[src/rtl/multicycle_control.sv]
// Purpose: multicycle CPU control FSM (FETCH/DECODE/EXEC/MEM/WB) driving datapath strobes.
// Latency: R/I-type 4 cycles, LW 4+mem wait, SW 3+mem wait, BEQ 3, J 2, MUL/DIV 3+MULDIV_LAT.
// Backpressure: holds imem_req/dmem_req until ready; MEM_TIMEOUT missing-ready cycles raise bus_err.
module multicycle_control #(
    parameter int ALUOP_W       = 4,
    parameter int MULDIV_LAT    = 4,
    parameter int ENABLE_MULDIV = 1,
    parameter int MEM_TIMEOUT   = 16
) (
    input  logic               clk,
    input  logic               reset_n,
    input  logic [5:0]         opcode,
    input  logic [5:0]         funct,
    input  logic               alu_zero,
    input  logic               imem_ready,
    input  logic               dmem_ready,
    output logic               imem_req,
    output logic               dmem_req,
    output logic               dmem_we,
    output logic               ir_load,
    output logic               pc_write,
    output logic               reg_write,
    output logic               reg_dst,
    output logic               mem_to_reg,
    output logic               alu_start,
    output logic [1:0]         alu_src_b,
    output logic [1:0]         pc_src,
    output logic [ALUOP_W-1:0] alu_op,
    output logic [2:0]         state,
    output logic               illegal,
    output logic               bus_err,
    output logic               busy
);
    typedef enum logic [2:0] {S_FETCH = 3'd0, S_DECODE = 3'd1, S_EXEC = 3'd2, S_MEM = 3'd3, S_WB = 3'd4} state_t;
    typedef enum logic [3:0] {K_RALU, K_SHIFT, K_IMM, K_LW, K_SW, K_BEQ, K_J, K_MULDIV, K_ILL} kind_t;

    localparam logic [ALUOP_W-1:0] OP_ADD  = ALUOP_W'(0);
    localparam logic [ALUOP_W-1:0] OP_ADDU = ALUOP_W'(1);
    localparam logic [ALUOP_W-1:0] OP_SUB  = ALUOP_W'(2);
    localparam logic [ALUOP_W-1:0] OP_SUBU = ALUOP_W'(3);
    localparam logic [ALUOP_W-1:0] OP_AND  = ALUOP_W'(4);
    localparam logic [ALUOP_W-1:0] OP_OR   = ALUOP_W'(5);
    localparam logic [ALUOP_W-1:0] OP_XOR  = ALUOP_W'(6);
    localparam logic [ALUOP_W-1:0] OP_SLL  = ALUOP_W'(7);
    localparam logic [ALUOP_W-1:0] OP_SRL  = ALUOP_W'(8);
    localparam logic [ALUOP_W-1:0] OP_SRA  = ALUOP_W'(9);
    localparam logic [ALUOP_W-1:0] OP_SLT  = ALUOP_W'(10);
    localparam logic [ALUOP_W-1:0] OP_SLTU = ALUOP_W'(11);
    localparam logic [ALUOP_W-1:0] OP_MUL  = ALUOP_W'(12);
    localparam logic [ALUOP_W-1:0] OP_DIV  = ALUOP_W'(13);
    localparam logic [ALUOP_W-1:0] OP_NOP  = ALUOP_W'(15);

    localparam int CNT_W = $clog2(MEM_TIMEOUT + 1);
    localparam int MD_W  = $clog2(MULDIV_LAT + 1);
    localparam logic [CNT_W-1:0] TMO     = CNT_W'(MEM_TIMEOUT);
    localparam logic [MD_W-1:0]  MD_INIT = MD_W'(MULDIV_LAT - 1);
    localparam logic             MD_EN   = (ENABLE_MULDIV != 0);

    state_t             r_state;
    kind_t              r_kind;
    logic [ALUOP_W-1:0] r_alu_op;
    logic [CNT_W-1:0]   r_wait_cnt;
    logic [MD_W-1:0]    r_md_cnt;

    state_t             w_next;
    kind_t              w_kind;
    logic [ALUOP_W-1:0] w_alu;
    logic               w_waiting;
    logic               w_imem_req;

    // Instruction decode from the IR fields; only consumed during DECODE.
    always_comb begin
        w_kind = K_ILL;
        w_alu  = OP_NOP;
        case (opcode)
            6'h00: begin
                case (funct)
                    6'h20: begin w_kind = K_RALU;  w_alu = OP_ADD;  end
                    6'h21: begin w_kind = K_RALU;  w_alu = OP_ADDU; end
                    6'h22: begin w_kind = K_RALU;  w_alu = OP_SUB;  end
                    6'h23: begin w_kind = K_RALU;  w_alu = OP_SUBU; end
                    6'h24: begin w_kind = K_RALU;  w_alu = OP_AND;  end
                    6'h25: begin w_kind = K_RALU;  w_alu = OP_OR;   end
                    6'h26: begin w_kind = K_RALU;  w_alu = OP_XOR;  end
                    6'h00: begin w_kind = K_SHIFT; w_alu = OP_SLL;  end
                    6'h02: begin w_kind = K_SHIFT; w_alu = OP_SRL;  end
                    6'h03: begin w_kind = K_SHIFT; w_alu = OP_SRA;  end
                    6'h2A: begin w_kind = K_RALU;  w_alu = OP_SLT;  end
                    6'h2B: begin w_kind = K_RALU;  w_alu = OP_SLTU; end
                    6'h18: if (MD_EN) begin w_kind = K_MULDIV; w_alu = OP_MUL; end
                    6'h1A: if (MD_EN) begin w_kind = K_MULDIV; w_alu = OP_DIV; end
                    default: ;
                endcase
            end
            6'h08: begin w_kind = K_IMM; w_alu = OP_ADD;  end
            6'h09: begin w_kind = K_IMM; w_alu = OP_ADDU; end
            6'h0C: begin w_kind = K_IMM; w_alu = OP_AND;  end
            6'h0D: begin w_kind = K_IMM; w_alu = OP_OR;   end
            6'h0E: begin w_kind = K_IMM; w_alu = OP_XOR;  end
            6'h0A: begin w_kind = K_IMM; w_alu = OP_SLT;  end
            6'h0B: begin w_kind = K_IMM; w_alu = OP_SLTU; end
            6'h23: begin w_kind = K_LW;  w_alu = OP_ADD;  end
            6'h2B: begin w_kind = K_SW;  w_alu = OP_ADD;  end
            6'h04: begin w_kind = K_BEQ; w_alu = OP_SUB;  end
            6'h02: begin w_kind = K_J;   w_alu = OP_NOP;  end
            default: ;
        endcase
    end

    // State register, memory wait counter, mul/div down-counter and latched decode.
    always_ff @(posedge clk or negedge reset_n) begin
        if (!reset_n) begin
            r_state    <= S_FETCH;
            r_kind     <= K_ILL;
            r_alu_op   <= OP_NOP;
            r_wait_cnt <= '0;
            r_md_cnt   <= '0;
        end else begin
            r_state <= w_next;
            // Any cycle that is not a missing-ready wait clears the counter, so it
            // is always zero on entry to FETCH or MEM.
            if (w_waiting) r_wait_cnt <= r_wait_cnt + 1'b1;
            else           r_wait_cnt <= '0;
            if (r_state == S_DECODE) begin
                r_kind   <= w_kind;
                r_alu_op <= w_alu;
                r_md_cnt <= MD_INIT;
            end else if (r_state == S_EXEC && r_md_cnt != '0) begin
                r_md_cnt <= r_md_cnt - 1'b1;
            end
        end
    end

    // Next-state and strobe generation; a wait counter at TMO is the bus-error cycle.
    always_comb begin
        w_next     = r_state;
        w_waiting  = 1'b0;
        w_imem_req = 1'b0;
        dmem_req   = 1'b0;
        dmem_we    = 1'b0;
        ir_load    = 1'b0;
        pc_write   = 1'b0;
        reg_write  = 1'b0;
        reg_dst    = 1'b0;
        mem_to_reg = 1'b0;
        alu_start  = 1'b0;
        alu_src_b  = 2'd0;
        pc_src     = 2'd0;
        alu_op     = OP_NOP;
        illegal    = 1'b0;
        bus_err    = 1'b0;
        case (r_state)
            S_FETCH: begin
                if (r_wait_cnt == TMO) begin
                    bus_err = 1'b1;
                    w_next  = S_FETCH;
                end else begin
                    w_imem_req = 1'b1;
                    if (imem_ready) begin
                        ir_load  = 1'b1;
                        pc_write = 1'b1;
                        w_next   = S_DECODE;
                    end else begin
                        w_waiting = 1'b1;
                    end
                end
            end
            S_DECODE: begin
                alu_op = w_alu;
                if (w_kind == K_ILL) begin
                    illegal = 1'b1;
                    w_next  = S_FETCH;
                end else if (w_kind == K_J) begin
                    pc_write = 1'b1;
                    pc_src   = 2'd2;
                    w_next   = S_FETCH;
                end else begin
                    w_next = S_EXEC;
                end
            end
            S_EXEC: begin
                alu_op = r_alu_op;
                case (r_kind)
                    K_SHIFT: begin alu_src_b = 2'd2; w_next = S_WB; end
                    K_IMM:   begin alu_src_b = 2'd1; w_next = S_WB; end
                    K_LW, K_SW: begin alu_src_b = 2'd1; w_next = S_MEM; end
                    K_BEQ: begin
                        pc_write = alu_zero;
                        pc_src   = 2'd1;
                        w_next   = S_FETCH;
                    end
                    K_MULDIV: begin
                        alu_start = (r_md_cnt == MD_INIT);
                        w_next    = (r_md_cnt == '0) ? S_WB : S_EXEC;
                    end
                    default: w_next = S_WB;
                endcase
            end
            S_MEM: begin
                if (r_wait_cnt == TMO) begin
                    bus_err = 1'b1;
                    w_next  = S_FETCH;
                end else begin
                    dmem_req = 1'b1;
                    dmem_we  = (r_kind == K_SW);
                    if (dmem_ready) w_next = (r_kind == K_LW) ? S_WB : S_FETCH;
                    else            w_waiting = 1'b1;
                end
            end
            S_WB: begin
                reg_write  = 1'b1;
                reg_dst    = (r_kind == K_RALU) || (r_kind == K_SHIFT) || (r_kind == K_MULDIV);
                mem_to_reg = (r_kind == K_LW);
                w_next     = S_FETCH;
            end
            default: w_next = S_FETCH;
        endcase
    end

    // FETCH is the reset state, so gate its request while reset is held.
    assign imem_req = w_imem_req & reset_n;
    assign state    = r_state;
    assign busy     = (r_state != S_FETCH);
endmodule

[config.mk]
export PLATFORM = asap7
export DESIGN_NAME = multicycle_control
export DESIGN_NICKNAME = d
export VERILOG_FILES = /design/src/rtl/multicycle_control.sv
export SDC_FILE = /design/constraint.sdc
export NUM_CORES = 1
export LEC_CHECK = 0
export BUFFER_PORTS_ARGS = -buffer_cell BUFx2_ASAP7_75t_R
export CELL_PAD_IN_SITES_DETAIL_PLACEMENT = 0
export CELL_PAD_IN_SITES_GLOBAL_PLACEMENT = 1
export CORE_ASPECT_RATIO = 0.6
export CORE_MARGIN = 1
export CORE_UTILIZATION = 40
export CORNER = WC
export CTS_BUF_LIST = BUFx8_ASAP7_75t_R
export CTS_CLUSTER_DIAMETER = 30
export CTS_CLUSTER_SIZE = 20
export DETAILED_ROUTE_END_ITERATION = 8
export PLACE_DENSITY_LB_ADDON = 0.1
export SLEW_MARGIN = 20
export SYNTH_ARGS = -nofsm -noshare
export SYNTH_HDL_FRONTEND = slang
export SYNTH_SLANG_ARGS = --single-unit
[constraint.sdc]
# times in ps, capacitances in fF
create_clock -name clk -period 340 [get_ports clk]
set_input_delay 17 -clock clk [delete_from_list [all_inputs] [get_ports clk]]
set_output_delay 17 -clock clk [all_outputs]
set_load 2 [all_outputs]
==> out/summary.txt, run 1 <==
CTS tree -> built
M4 wire len -> 54 um
Fin worst setup slack -> -55.8 ps
Drt drc -> 0
Wire per inst -> 1.61 um
Total GRT Usage -> 0.0760
Worst Tran Pin Value -> 97.6 ps
Drt first-iter violations -> 46
Reg-to-reg endpoint -> state[1]
Fin crit share -> 1.16
Synth Warn # -> 1
Ant diodes -> 0
Dpl hpwl -> 494 um
Crit-path max cell delay -> 95 ps
Largest net degree at the start of global routing -> 12
Pre-CTS setup slack -> -26.7 ps
Worst Path Class, Setup -> register to output pin
M2 wire length -> 279 um
Drt first pass iters -> 4
Post-synth top area cell -> DFFASRHQNx1
Worst R2R Setup Slack -> -26 ps
Synth-to-layout area growth -> 51.2%
Vias per cell -> 6.33
H-tree depth -> 1
Rows -> 22
Max-Slew Margin vs Limit -> 0.695
Clock root buffer -> BUFx8
Peak VDD IR -> 6.14 mV
# port buffers -> 39
Max-slew violations -> 0
Clk buf depth -> 2
Setup Viol. Count Final -> 31
Vias in the first global route -> 2177
Slowest CP cell -> DFFASRHQNx1
Worst Skew -> 3.24 ps
Clock latency on the worst-skew pair -> 64 ps
CP Data Arrival Time -> 379 ps
Distinct cell type count of the synthesized netlist -> 34
Post-Route WL -> 621 um
Mapped Area -> 25.0 um2
Ports -> 40
Crit-path most repeated cell -> BUFx3
PwrDens -> 11600 mW/mm2
First-pass GRT wire length -> 995 um
CTS Sinks -> 19
M3 wire length -> 259 um
Seq cells post-synth -> 19
Tmin final -> 396 ps
Max Clk Rate -> 2.53 GHz
MaxCap Viol Count -> 0
Path type of the worst min-delay path -> input pin to asynchronous set/reset pin
Area share of the largest cell type after synthesis -> 0.288
Core area -> 60.3 um2
Vias -> 2438
Worst path required time -> 323 ps
ANT nets after route -> 0
GRT overflow -> 0
Top fanout value on the critical path -> 3
Gate Count Post-Synth -> 212
Leakage -> 497 nW
Finished Core Util -> 0.628
Post-Syn Area per Cell -> 0.118 um2
Hold Fails Final Rpt -> 0
Die Area -> 99.3 um2
Register area share after synthesis -> 0.288
Sequence of cells on the critical path -> BUFx3 > AND3x2 > AND5x2 > AO221x1 > BUFx3
Die width -> 12.2 um
Ranking of synthesized cells by area -> DFFASRHQNx1 (29%), AND3x1 (7.3%), AO21x1 (6.6%)
Number of CTS-inserted buffers -> 3
Clk slew on worst S/H paths -> 24 ps
FF-to-FF path depth -> 7
Violated checks -> negative setup slack
Synth async-reset ratio -> 1.00
Crit. End Element -> output pin
Reg2Reg Launch Point -> state[0]
Status -> complete, but fails checks
Proportion of layout cells with a drive suffix above 1 -> 0.525
Synth Flop Type -> DFFASRHQNx1
RSZ-0062 raised after global routing -> yes
Nets -> 359
Gpl congestion -> 0.536
Starting Density -> 0.415
Die Ht -> 8.13 um
Crit start category -> register
==> synthesized netlist by cell type, drive strengths merged (3+ instances only) <==
cell type and instances:
DFFASRHQN 19, AND3 22, AND4 8, NAND2 14, INV 22, OR2 4
AND2 11, AND5 3, NOR2 10, AO221 5, OAI21 6, OR4 5
OR3 16, AO21 19, BUF 17, OA21 10
==> where the power goes <==
| part | switching, mW | internal [mW] | leakage [nW] |
|---|---|---|---|
| clock network | 0.0176 | 0.0241 | 10.6 |
| logic | 0.137 | 0.165 | 441 |
| registers | 0.0179 | 0.0752 | 45.4 |
==> cell type report <==
| type | count | area (um2) |
|---|---|---|
| Clock buffer | 3 | 0.525 |
| Clock inverter | 1 | 0.0583 |
| Fill cell | 361 | 22.4 |
| Inverter | 22 | 1.05 |
| Multi-Input combinational cell | 153 | 16.6 |
| Sequential cell | 19 | 7.20 |
| Tap cell | 44 | 1.28 |
| Tie cell | 19 | 0.831 |
| Timing Repair Buffer | 124 | 10.3 |
==> state kept, by name, indices dropped and copies added, names as in the netlist <==
signal	count
r_alu_op	4
state	3
r_wait_cnt	5
r_kind	4
r_md_cnt	3
==> metal layers <==
| layer | vias up | global-route usage | part of all wire |
|---|---|---|---|
| M1 | 990 | - | - |
| M2 | 1275 | 0.208 | 0.45 |
| M3 | 140 | 0.121 | 0.42 |
| M4 | 33 | 0.0209 | 0.087 |
| M5 | 0 | 0.0242 | 0.043 |
| M6 | 0 | 0 | 0 |
| M7 | - | 0 | 0 |
==> per-stage QoR <==
stage	TNS [ps]	power, mW	area, um2	cells	hold slack, ps
3_3_place_gp	-151	0.336	33.8	363	29.4
3_5_place_dp	-196	0.336	33.8	363	29.2
4_1_cts	-797	0.423	37.1	380	9.65
6_report	-876	0.438	37.9	385	8.73
2_1_floorplan	-8.71	0.271	26.4	230	-25.8
5_1_grt	-1124	0.454	37.9	385	12.6
==> worst max-delay path, delay by kind of cell (launching register included) <==
family / cells / cell delay (ps)
DFF: 1 / 95
buffers and inverters: 2 / 67
and+or+nand+nor: 2 / 115
AOI/OAI and AO/OA: 1 / 38
==> cells in the final DEF (no fill, tap or decap), types with 3 or more instances in the layout <==
cell	count
AND2x2	5
OA21x2	10
TIEHIx1	19
BUFx3	30
INVx1	16
AND4x1	8
OR3x1	15
INVx2	7
NOR2x1	8
AND3x1	15
BUFx2	82
OAI21x1	6
AO221x1	5
AO21x1	19
OR4x1	5
AND3x2	4
BUFx8	3
AND2x4	6
BUFx6f	11
DFFASRHQNx1	19
OR2x2	4
NAND2x1	13
AND3x4	3
==> worst max-delay path by stage <==
| stage | slack, ps | startpoint | depth (start not counted) | endpoint |
|---|---|---|---|---|
| after global routing | -63 | state[0] | 6 | dmem_we |
| after global placement | -17 | funct[5] | 8 | alu_op[0] |
| after floorplan | -8 | r_wait_cnt[1] | 6 | state[0] |
| after detailed placement | -27 | state[1] | 6 | state[1] |
| after CTS | -57 | state[0] | 6 | alu_op[2] |
| final | -56 | state[2] | 5 | pc_write |
==> cell families after synthesis <==
| group | count (synthesis) | share of synthesized area |
|---|---|---|
| xor gates and xnor gates | 3 | 0.0192 |
| AOI/OAI and AO/OA | 53 | 0.239 |
| other | 1 | 0.00175 |
| DFF | 19 | 0.288 |
| buffers and inverters | 39 | 0.0925 |
| and+or+nand+nor | 97 | 0.360 |
==> timing repair <==
action | 4_1_cts | 5_1_grt
endpoints found under the setup margin | 35 | 34
pin swaps | 12 | 8
hold endpoints to repair | 10 | 0
hold buffers | 2 | 0
setup buffers | 12 | 5
gates resized for setup | 55 | 10
(Power assumes the default switching activity.)
==> inputs of run 2 (changes only) <==
--- a/config.mk
+++ b/config.mk
@@ -17,6 +17,7 @@
 export CTS_CLUSTER_SIZE = 20
 export DETAILED_ROUTE_END_ITERATION = 8
 export PLACE_DENSITY_LB_ADDON = 0.1
+export SETUP_SLACK_MARGIN = 15.0
 export SLEW_MARGIN = 20
 export SYNTH_ARGS = -nofsm -noshare
 export SYNTH_HDL_FRONTEND = slang
==> run 2 against run 1 <==
The flow still finishes with violations (negative setup slack); largest power group unchanged; critical path depth is 2 higher; design area increased by 3.0%; global-route usage rose by 0.69 points; critical endpoint is now alu_op[3]; first-iteration DRC count rose by 13%; sequential cell count did not move; clock power rose by 4%; largest cell class unchanged; combinational power grew 13%; via count up 3.9%.
==> out/summary.txt, run 2 (synthesis results as in run 1) <==
Status -> complete, but fails checks (unchanged)
Violated checks -> negative setup slack (unchanged)
Overall power -> 479 uW (was 438 uW)
Synth-to-layout area growth -> 55.7% (was 51.2%)
Largest regs -> r_wait_cnt x5, r_alu_op x4, r_kind x4 (unchanged)
Drt first-iter violations -> 52 (was 46)
ANT nets after route -> 0 (unchanged)
Worst R2R Setup Slack -> -51 ps (was -26 ps)
Grt M3 use -> 0.134 (was 0.121)
Ant diodes -> 0 (unchanged)
Max-Slew Margin vs Limit -> 0.707 (was 0.695)
Setup Viol. Count Final -> 30 (was 31)
# port buffers -> 39 (unchanged)
Vias in the first global route -> 2278 (was 2177)
Busiest grt layer -> M2 (unchanged)
Die Ht -> 8.13 um (unchanged)
Logic pwr share -> 0.715 (was 0.692)
Max Clk Rate -> 2.40 GHz (was 2.53 GHz)
Peak VDD IR -> 6.24 mV (was 6.14 mV)
Internal Power -> 295 uW (was 265 uW)
Final std cells w/o fill -> 388 (was 385)
Top reg by flops -> r_wait_cnt (unchanged)
Core area -> 60.3 um2 (unchanged)
Reg power frac -> 0.195 (was 0.213)
MaxCap Viol Count -> 0 (unchanged)
Switching power -> 183 uW (was 172 uW)
Fin crit share -> 1.22 (was 1.16)
Vias per cell -> 6.53 (was 6.33)
GRT M2 Usage -> 0.228 (was 0.208)
FF-to-FF path depth -> 9 (was 7)
GRT M4 Usage -> 0.0294 (was 0.0209)
Max FFs per register -> 5 (unchanged)
Max-slew violations -> 0 (unchanged)
Tmin final -> 416 ps (was 396 ps)
Worst Path Class, Setup -> register to output pin (unchanged)
Switching share of power -> 0.383 (was 0.394)
Fin worst setup slack -> -76.0 ps (was -55.8 ps)
Design area -> 39.0 um2 (was 37.9 um2)
CTS tree -> built (unchanged)
Placed Instances -> 361 (was 363)
Most frequent cells in the layout -> BUFx2 (82), BUFx3 (25), AO21x1 (19), DFFASRHQNx1 (19), TIEHIx1 (19) (was BUFx2 (82), BUFx3 (30), AO21x1 (19), DFFASRHQNx1 (19), TIEHIx1 (19))
Clock power frac -> 0.090 (was 0.095)
Largest net degree at the start of global routing -> 13 (was 12)
Die width -> 12.2 um (unchanged)
Clk slew on worst S/H paths -> 25 ps (was 24 ps)
PwrDens -> 12300 mW/mm2 (was 11600 mW/mm2)
H-tree depth -> 1 (unchanged)
Proportion of layout cells with a drive suffix above 1 -> 0.538 (was 0.525)
Crit-path most repeated cell -> BUFx3 (unchanged)
CTS Sinks -> 19 (unchanged)
GRT overflow -> 0 (unchanged)
Clock latency on the worst-skew pair -> 65 ps (was 64 ps)
Die Area -> 99.3 um2 (unchanged)
Wire per inst -> 1.70 um (was 1.61 um)
Path type of the worst min-delay path -> input pin to asynchronous set/reset pin (unchanged)
Rows -> 22 (unchanged)
Starting Density -> 0.415 (unchanged)
Clk buf depth -> 2 (unchanged)
Leakage -> 524 nW (was 497 nW)
Nets -> 362 (was 359)
Number of CTS-inserted buffers -> 3 (unchanged)
Gpl congestion -> 0.534 (was 0.536)
Most common cell after layout, fill and taps aside -> BUFx2 (unchanged)
Finished Core Util -> 0.647 (was 0.628)
First-pass GRT wire length -> 1.06 mm (was 995 um)
Post-Route WL -> 660 um (was 621 um)
Drt first pass iters -> 3 (was 4)
Hold Fails Final Rpt -> 0 (unchanged)
CP Data Arrival Time -> 399 ps (was 379 ps)
Drt drc -> 0 (unchanged)
Dpl hpwl -> 509 um (was 494 um)
Crit start category -> register (unchanged)
Crit-path max cell delay -> 101 ps (was 95 ps)
Crit. End Element -> output pin (unchanged)
Post-Place Cell Area -> 34.1 um2 (was 33.8 um2)
Clock root buffer -> BUFx8 (unchanged)
Worst Skew -> 3.66 ps (was 3.24 ps)
Worst path required time -> 323 ps (about the same)
Total GRT Usage -> 0.0829 (was 0.0760)
RSZ-0062 raised after global routing -> yes (unchanged)
Vias -> 2533 (was 2438)
Worst Tran Pin Value -> 93.8 ps (was 97.6 ps)
Sequence of cells on the critical path -> BUFx3 > INVx3 > OR3x2 > NAND2x2 > OAI21x1 > AO21x1 > BUFx3 (was BUFx3 > AND3x2 > AND5x2 > AO221x1 > BUFx3)
Slowest CP cell -> DFFASRHQNx1 (unchanged)
Top fanout value on the critical path -> 4 (was 3)
Ports -> 40 (unchanged)
[run 2: cell types whose count changed in the layout (fill, tap and decap cells not counted), sizes merged]
cell,delta
BUF,+3
[run 2: power groups by stage]
stage,combinational [mW],sequential (mW),clock (mW)
final,0.342,0.0931,0.0433
after global routing,0.357,0.0944,0.0445
after CTS,0.329,0.0928,0.0428
after detailed placement,0.257,0.0943,0
after global placement,0.257,0.0941,0
after floorplan,0.181,0.0955,0
[run 2: through the flow]
stage / hold WS, ps / TNS, ps / worst slack, ps
global placement: 35.5 / -83.3 / -17.5
detailed placement: 35.9 / -109 / -19.2
CTS: 5.46 / -972 / -74.5
floorplan: -25.8 / -9.04 / -7.59
finish: 2.94 / -1237 / -76.0
global route: 6.60 / -1565 / -88.2
[run 2: path summary, 6_finish.rpt]
check,startpoint,to
max,state[0],alu_op[3]
min,reset_n,r_wait_cnt[0]
max reg2reg,state[0],r_md_cnt[2]
min reg2reg,r_alu_op[2],r_alu_op[2]
max in group asynchronous,reset_n,r_alu_op[1]
min in group clk,imem_ready,state[0]
[run 2: cell type report]
type | count | area, um2
Fill cell | 350 | 21.3
Multi-Input combinational cell | 153 | 16.6
Timing Repair Buffer | 127 | 11.4
Sequential cell | 19 | 7.20
Tap cell | 44 | 1.28
Inverter | 22 | 1.06
Tie cell | 19 | 0.831
Clock buffer | 3 | 0.525
Clock inverter | 1 | 0.0583
[run 2: routing by layer]
layer	part of all wire	wire length [um]
M2	0.44	290
M3	0.40	267
M4	0.13	83
M5	0.027	18
M6	0	0
M7	0	0
[run 2: worst max-delay path: cells and delay by family, from the launching register on]
kind,cells,cell delay (ps)
buffers and inverters,3,82
flip-flops,1,101
AND/OR/NAND/NOR,2,90
AO/OA/AOI/OAI,2,60
[run 2: repair_timing]
item | 4_1_cts | 5_1_grt
pin swaps | 10 | 5
setup buffers | 16 | 7
hold endpoints to repair | 12 | 0
gates cloned | 0 | 0
endpoints found under the setup margin | 37 | 39
hold buffers | 2 | 0
resized for setup | 72 | 7
==> inputs of run 3 (changes only) <==
--- a/config.mk
+++ b/config.mk
@@ -14,7 +14,7 @@
 export CORNER = WC
 export CTS_BUF_LIST = BUFx8_ASAP7_75t_R
 export CTS_CLUSTER_DIAMETER = 30
-export CTS_CLUSTER_SIZE = 20
+export CTS_CLUSTER_SIZE = 12
 export DETAILED_ROUTE_END_ITERATION = 8
 export PLACE_DENSITY_LB_ADDON = 0.1
 export SETUP_SLACK_MARGIN = 15.0
==> constraint.sdc (replaced) <==
# times in ps, capacitances in fF
create_clock -name clk -period 375 [get_ports clk]
set_input_delay 18.75 -clock clk [delete_from_list [all_inputs] [get_ports clk]]
set_output_delay 18.75 -clock clk [all_outputs]
set_load 2 [all_outputs]
==> run 3 against run 2 <==
The run still ends with negative setup slack unresolved; clock skew about the same; global-route usage down 1.0 points; non-clock buffer count fell by 35; register-to-register slack improved by 55 ps; design area down 8.1%; first-iteration DRC count is 23% lower; clock power decreased by 13%; worst hold slack better by 3.3 ps; sequential share of layout area is 1.6 points higher; setup slack improved by 53 ps; clock-buffer cell count unchanged; critical path type unchanged; critical endpoint unchanged; largest cell class unchanged; largest power group unchanged.
==> out/summary.txt, run 3 (synthesis results as in run 1) <==
Status -> complete, but fails checks (unchanged)
Violated checks -> negative setup slack (unchanged)
GRT overflow -> 0 (unchanged)
Setup Viol. Count Final -> 6 (was 30)
Post-Route WL -> 604 um (was 660 um)
Gpl congestion -> 0.529 (was 0.534)
Worst Skew -> 3.64 ps (was 3.66 ps)
Ports -> 40 (unchanged)
H-tree depth -> 1 (unchanged)
Worst path required time -> 356 ps (was 323 ps)
Max Clk Rate -> 2.51 GHz
Top fanout value on the critical path -> 4 (unchanged)
Placed Instances -> 325 (was 361)
Number of CTS-inserted buffers -> 3 (unchanged)
Synth-to-layout area growth -> 43.0% (was 55.7%)
First-pass GRT wire length -> 954 um (was 1.06 mm)
Design area -> 35.8 um2 (was 39.0 um2)
Peak VDD IR -> 6.85 mV (was 6.24 mV)
Clk buf depth -> 2 (unchanged)
Path type of the worst min-delay path -> input pin to asynchronous set/reset pin (unchanged)
Largest regs -> r_wait_cnt x5, r_alu_op x4, r_kind x4 (unchanged)
Finished Core Util -> 0.594 (was 0.647)
Fin crit share -> 1.06
PwrDens -> 10700 mW/mm2 (was 12300 mW/mm2)
Total GRT Usage -> 0.0725 (was 0.0829)
Most common cell after layout, fill and taps aside -> BUFx2 (unchanged)
MaxCap Viol Count -> 0 (unchanged)
Final std cells w/o fill -> 353 (was 388)
Die Area -> 99.3 um2 (unchanged)
Top reg by flops -> r_wait_cnt (unchanged)
Clock root buffer -> BUFx8 (unchanged)
Hold Fails Final Rpt -> 0 (unchanged)
Starting Density -> 0.415 (unchanged)
Min Hold Slack -> 6.24 ps (was 2.94 ps)
Die Ht -> 8.13 um (unchanged)
CTS tree -> built (unchanged)
Rows -> 22 (unchanged)
Drt drc -> 0 (unchanged)
Drt first-iter violations -> 40 (was 52)
Crit. End Element -> output pin (unchanged)
CP Data Arrival Time -> 380 ps (was 399 ps)
Vias per cell -> 6.60 (was 6.53)
Dpl hpwl -> 477 um (was 509 um)
Ant diodes -> 0 (unchanged)
Area of the multi-input gates -> 16.7 um2 (was 16.6 um2)
Most frequent cells in the layout -> BUFx2 (59), BUFx3 (20), AO21x1 (19), DFFASRHQNx1 (19), TIEHIx1 (19) (was BUFx2 (82), BUFx3 (25), AO21x1 (19), DFFASRHQNx1 (19), TIEHIx1 (19))
Max FFs per register -> 5 (unchanged)
# port buffers -> 39 (unchanged)
Fin worst setup slack -> -23.4 ps (was -76.0 ps)
Largest net degree at the start of global routing -> 14 (was 13)
Crit start category -> register (unchanged)
Leakage -> 455 nW (was 524 nW)
Core area -> 60.3 um2 (unchanged)
Filler instances -> 347 (was 350)
Die width -> 12.2 um (unchanged)
Sequential standard cell area -> 7.20 um2 (unchanged)
RSZ-0062 raised after global routing -> yes (unchanged)
Worst Path Class, Setup -> register to output pin (unchanged)
Clock latency on the worst-skew pair -> 64 ps (was 65 ps)
Vias -> 2329 (was 2533)
Proportion of layout cells with a drive suffix above 1 -> 0.479 (was 0.538)
ANT nets after route -> 0 (unchanged)
Vias in the first global route -> 2093 (was 2278)
Wire per inst -> 1.71 um (was 1.70 um)
Max-Slew Margin vs Limit -> 0.681 (was 0.707)
Tmin final -> 398 ps
Worst Tran Pin Value -> 102 ps (was 93.8 ps)
Drt first pass iters -> 2 (was 3)
Post-Place Cell Area -> 30.9 um2 (was 34.1 um2)
Max-slew violations -> 0 (unchanged)
Clk slew on worst S/H paths -> 23 ps (was 25 ps)
Nets -> 327 (was 362)
CTS Sinks -> 19 (unchanged)
[run 3: path summary, 6_finish.rpt]
kind                                   from           to  slack, ps  cells after the start
worst max-delay path               state[0]    alu_op[3]        -23                      6
worst min-delay path                reset_n  r_md_cnt[0]          6                      3
worst max register to register     state[0]  r_md_cnt[2]          4                      7
worst min register to register  r_alu_op[2]  r_alu_op[2]        109                      2
max in group asynchronous           reset_n  r_alu_op[3]        294                      3
min in group clk                 dmem_ready     state[0]         29                      4
[run 3: what timing repair did]
| item | CTS | global route |
|---|---|---|
| hold endpoints to repair | 6 | 0 |
| setup buffers | 14 | 7 |
| pin swaps | 8 | 10 |
| resized for setup | 32 | 33 |
| cloned | 0 | 1 |
| setup endpoints to repair | 16 | 24 |
| hold buffers | 2 | 0 |
[run 3: cell type report]
cell class              count  share of cell area
clock buffers               3              0.0147
clock inverters             1             0.00163
inverters                  22              0.0297
multi-input cells         153               0.466
flip-flops and latches     19               0.201
well taps                  44              0.0358
tie cells                  19              0.0232
repair buffers             92               0.228
[run 3: stage by stage]
stage / TNS (ps) / worst slack [ps] / power (mW)
finish: -113 / -23.4 / 0.384
CTS: -124 / -24.2 / 0.360
floorplan: 0 / 12.6 / 0.235
detailed placement: 0 / 9.03 / 0.282
global route: -188 / -34.5 / 0.398
global placement: 0 / 6.33 / 0.281
[run 3: critical path, cell delays in order, from the launching register on]
cell and delay (ps):
DFFASRHQNx1 107, INVx2 24, OR3x1 57, NAND2x2 37, OAI21x1 23, AO21x1 37, BUFx3 31
[run 3: report_power, final]
group / internal, mW / leakage (nW) / switching (mW)
Clock: 0.0218 / 10.6 / 0.0159
Sequential: 0.0682 / 45.4 / 0.0164
Combinational: 0.138 / 399 / 0.123
Total: 0.228 / 455 / 0.155
[run 3: metal layers]
layer | global-route usage | share of wire | vias up | wire [um]
M7 | 0 | 0 | - | 0
M6 | 0 | 0 | 0 | 0
M5 | 0.0199 | 0.040 | 0 | 24
M4 | 0.0242 | 0.11 | 28 | 67
M3 | 0.117 | 0.40 | 146 | 244
M2 | 0.196 | 0.44 | 1229 | 267
M1 | - | - | 926 | -
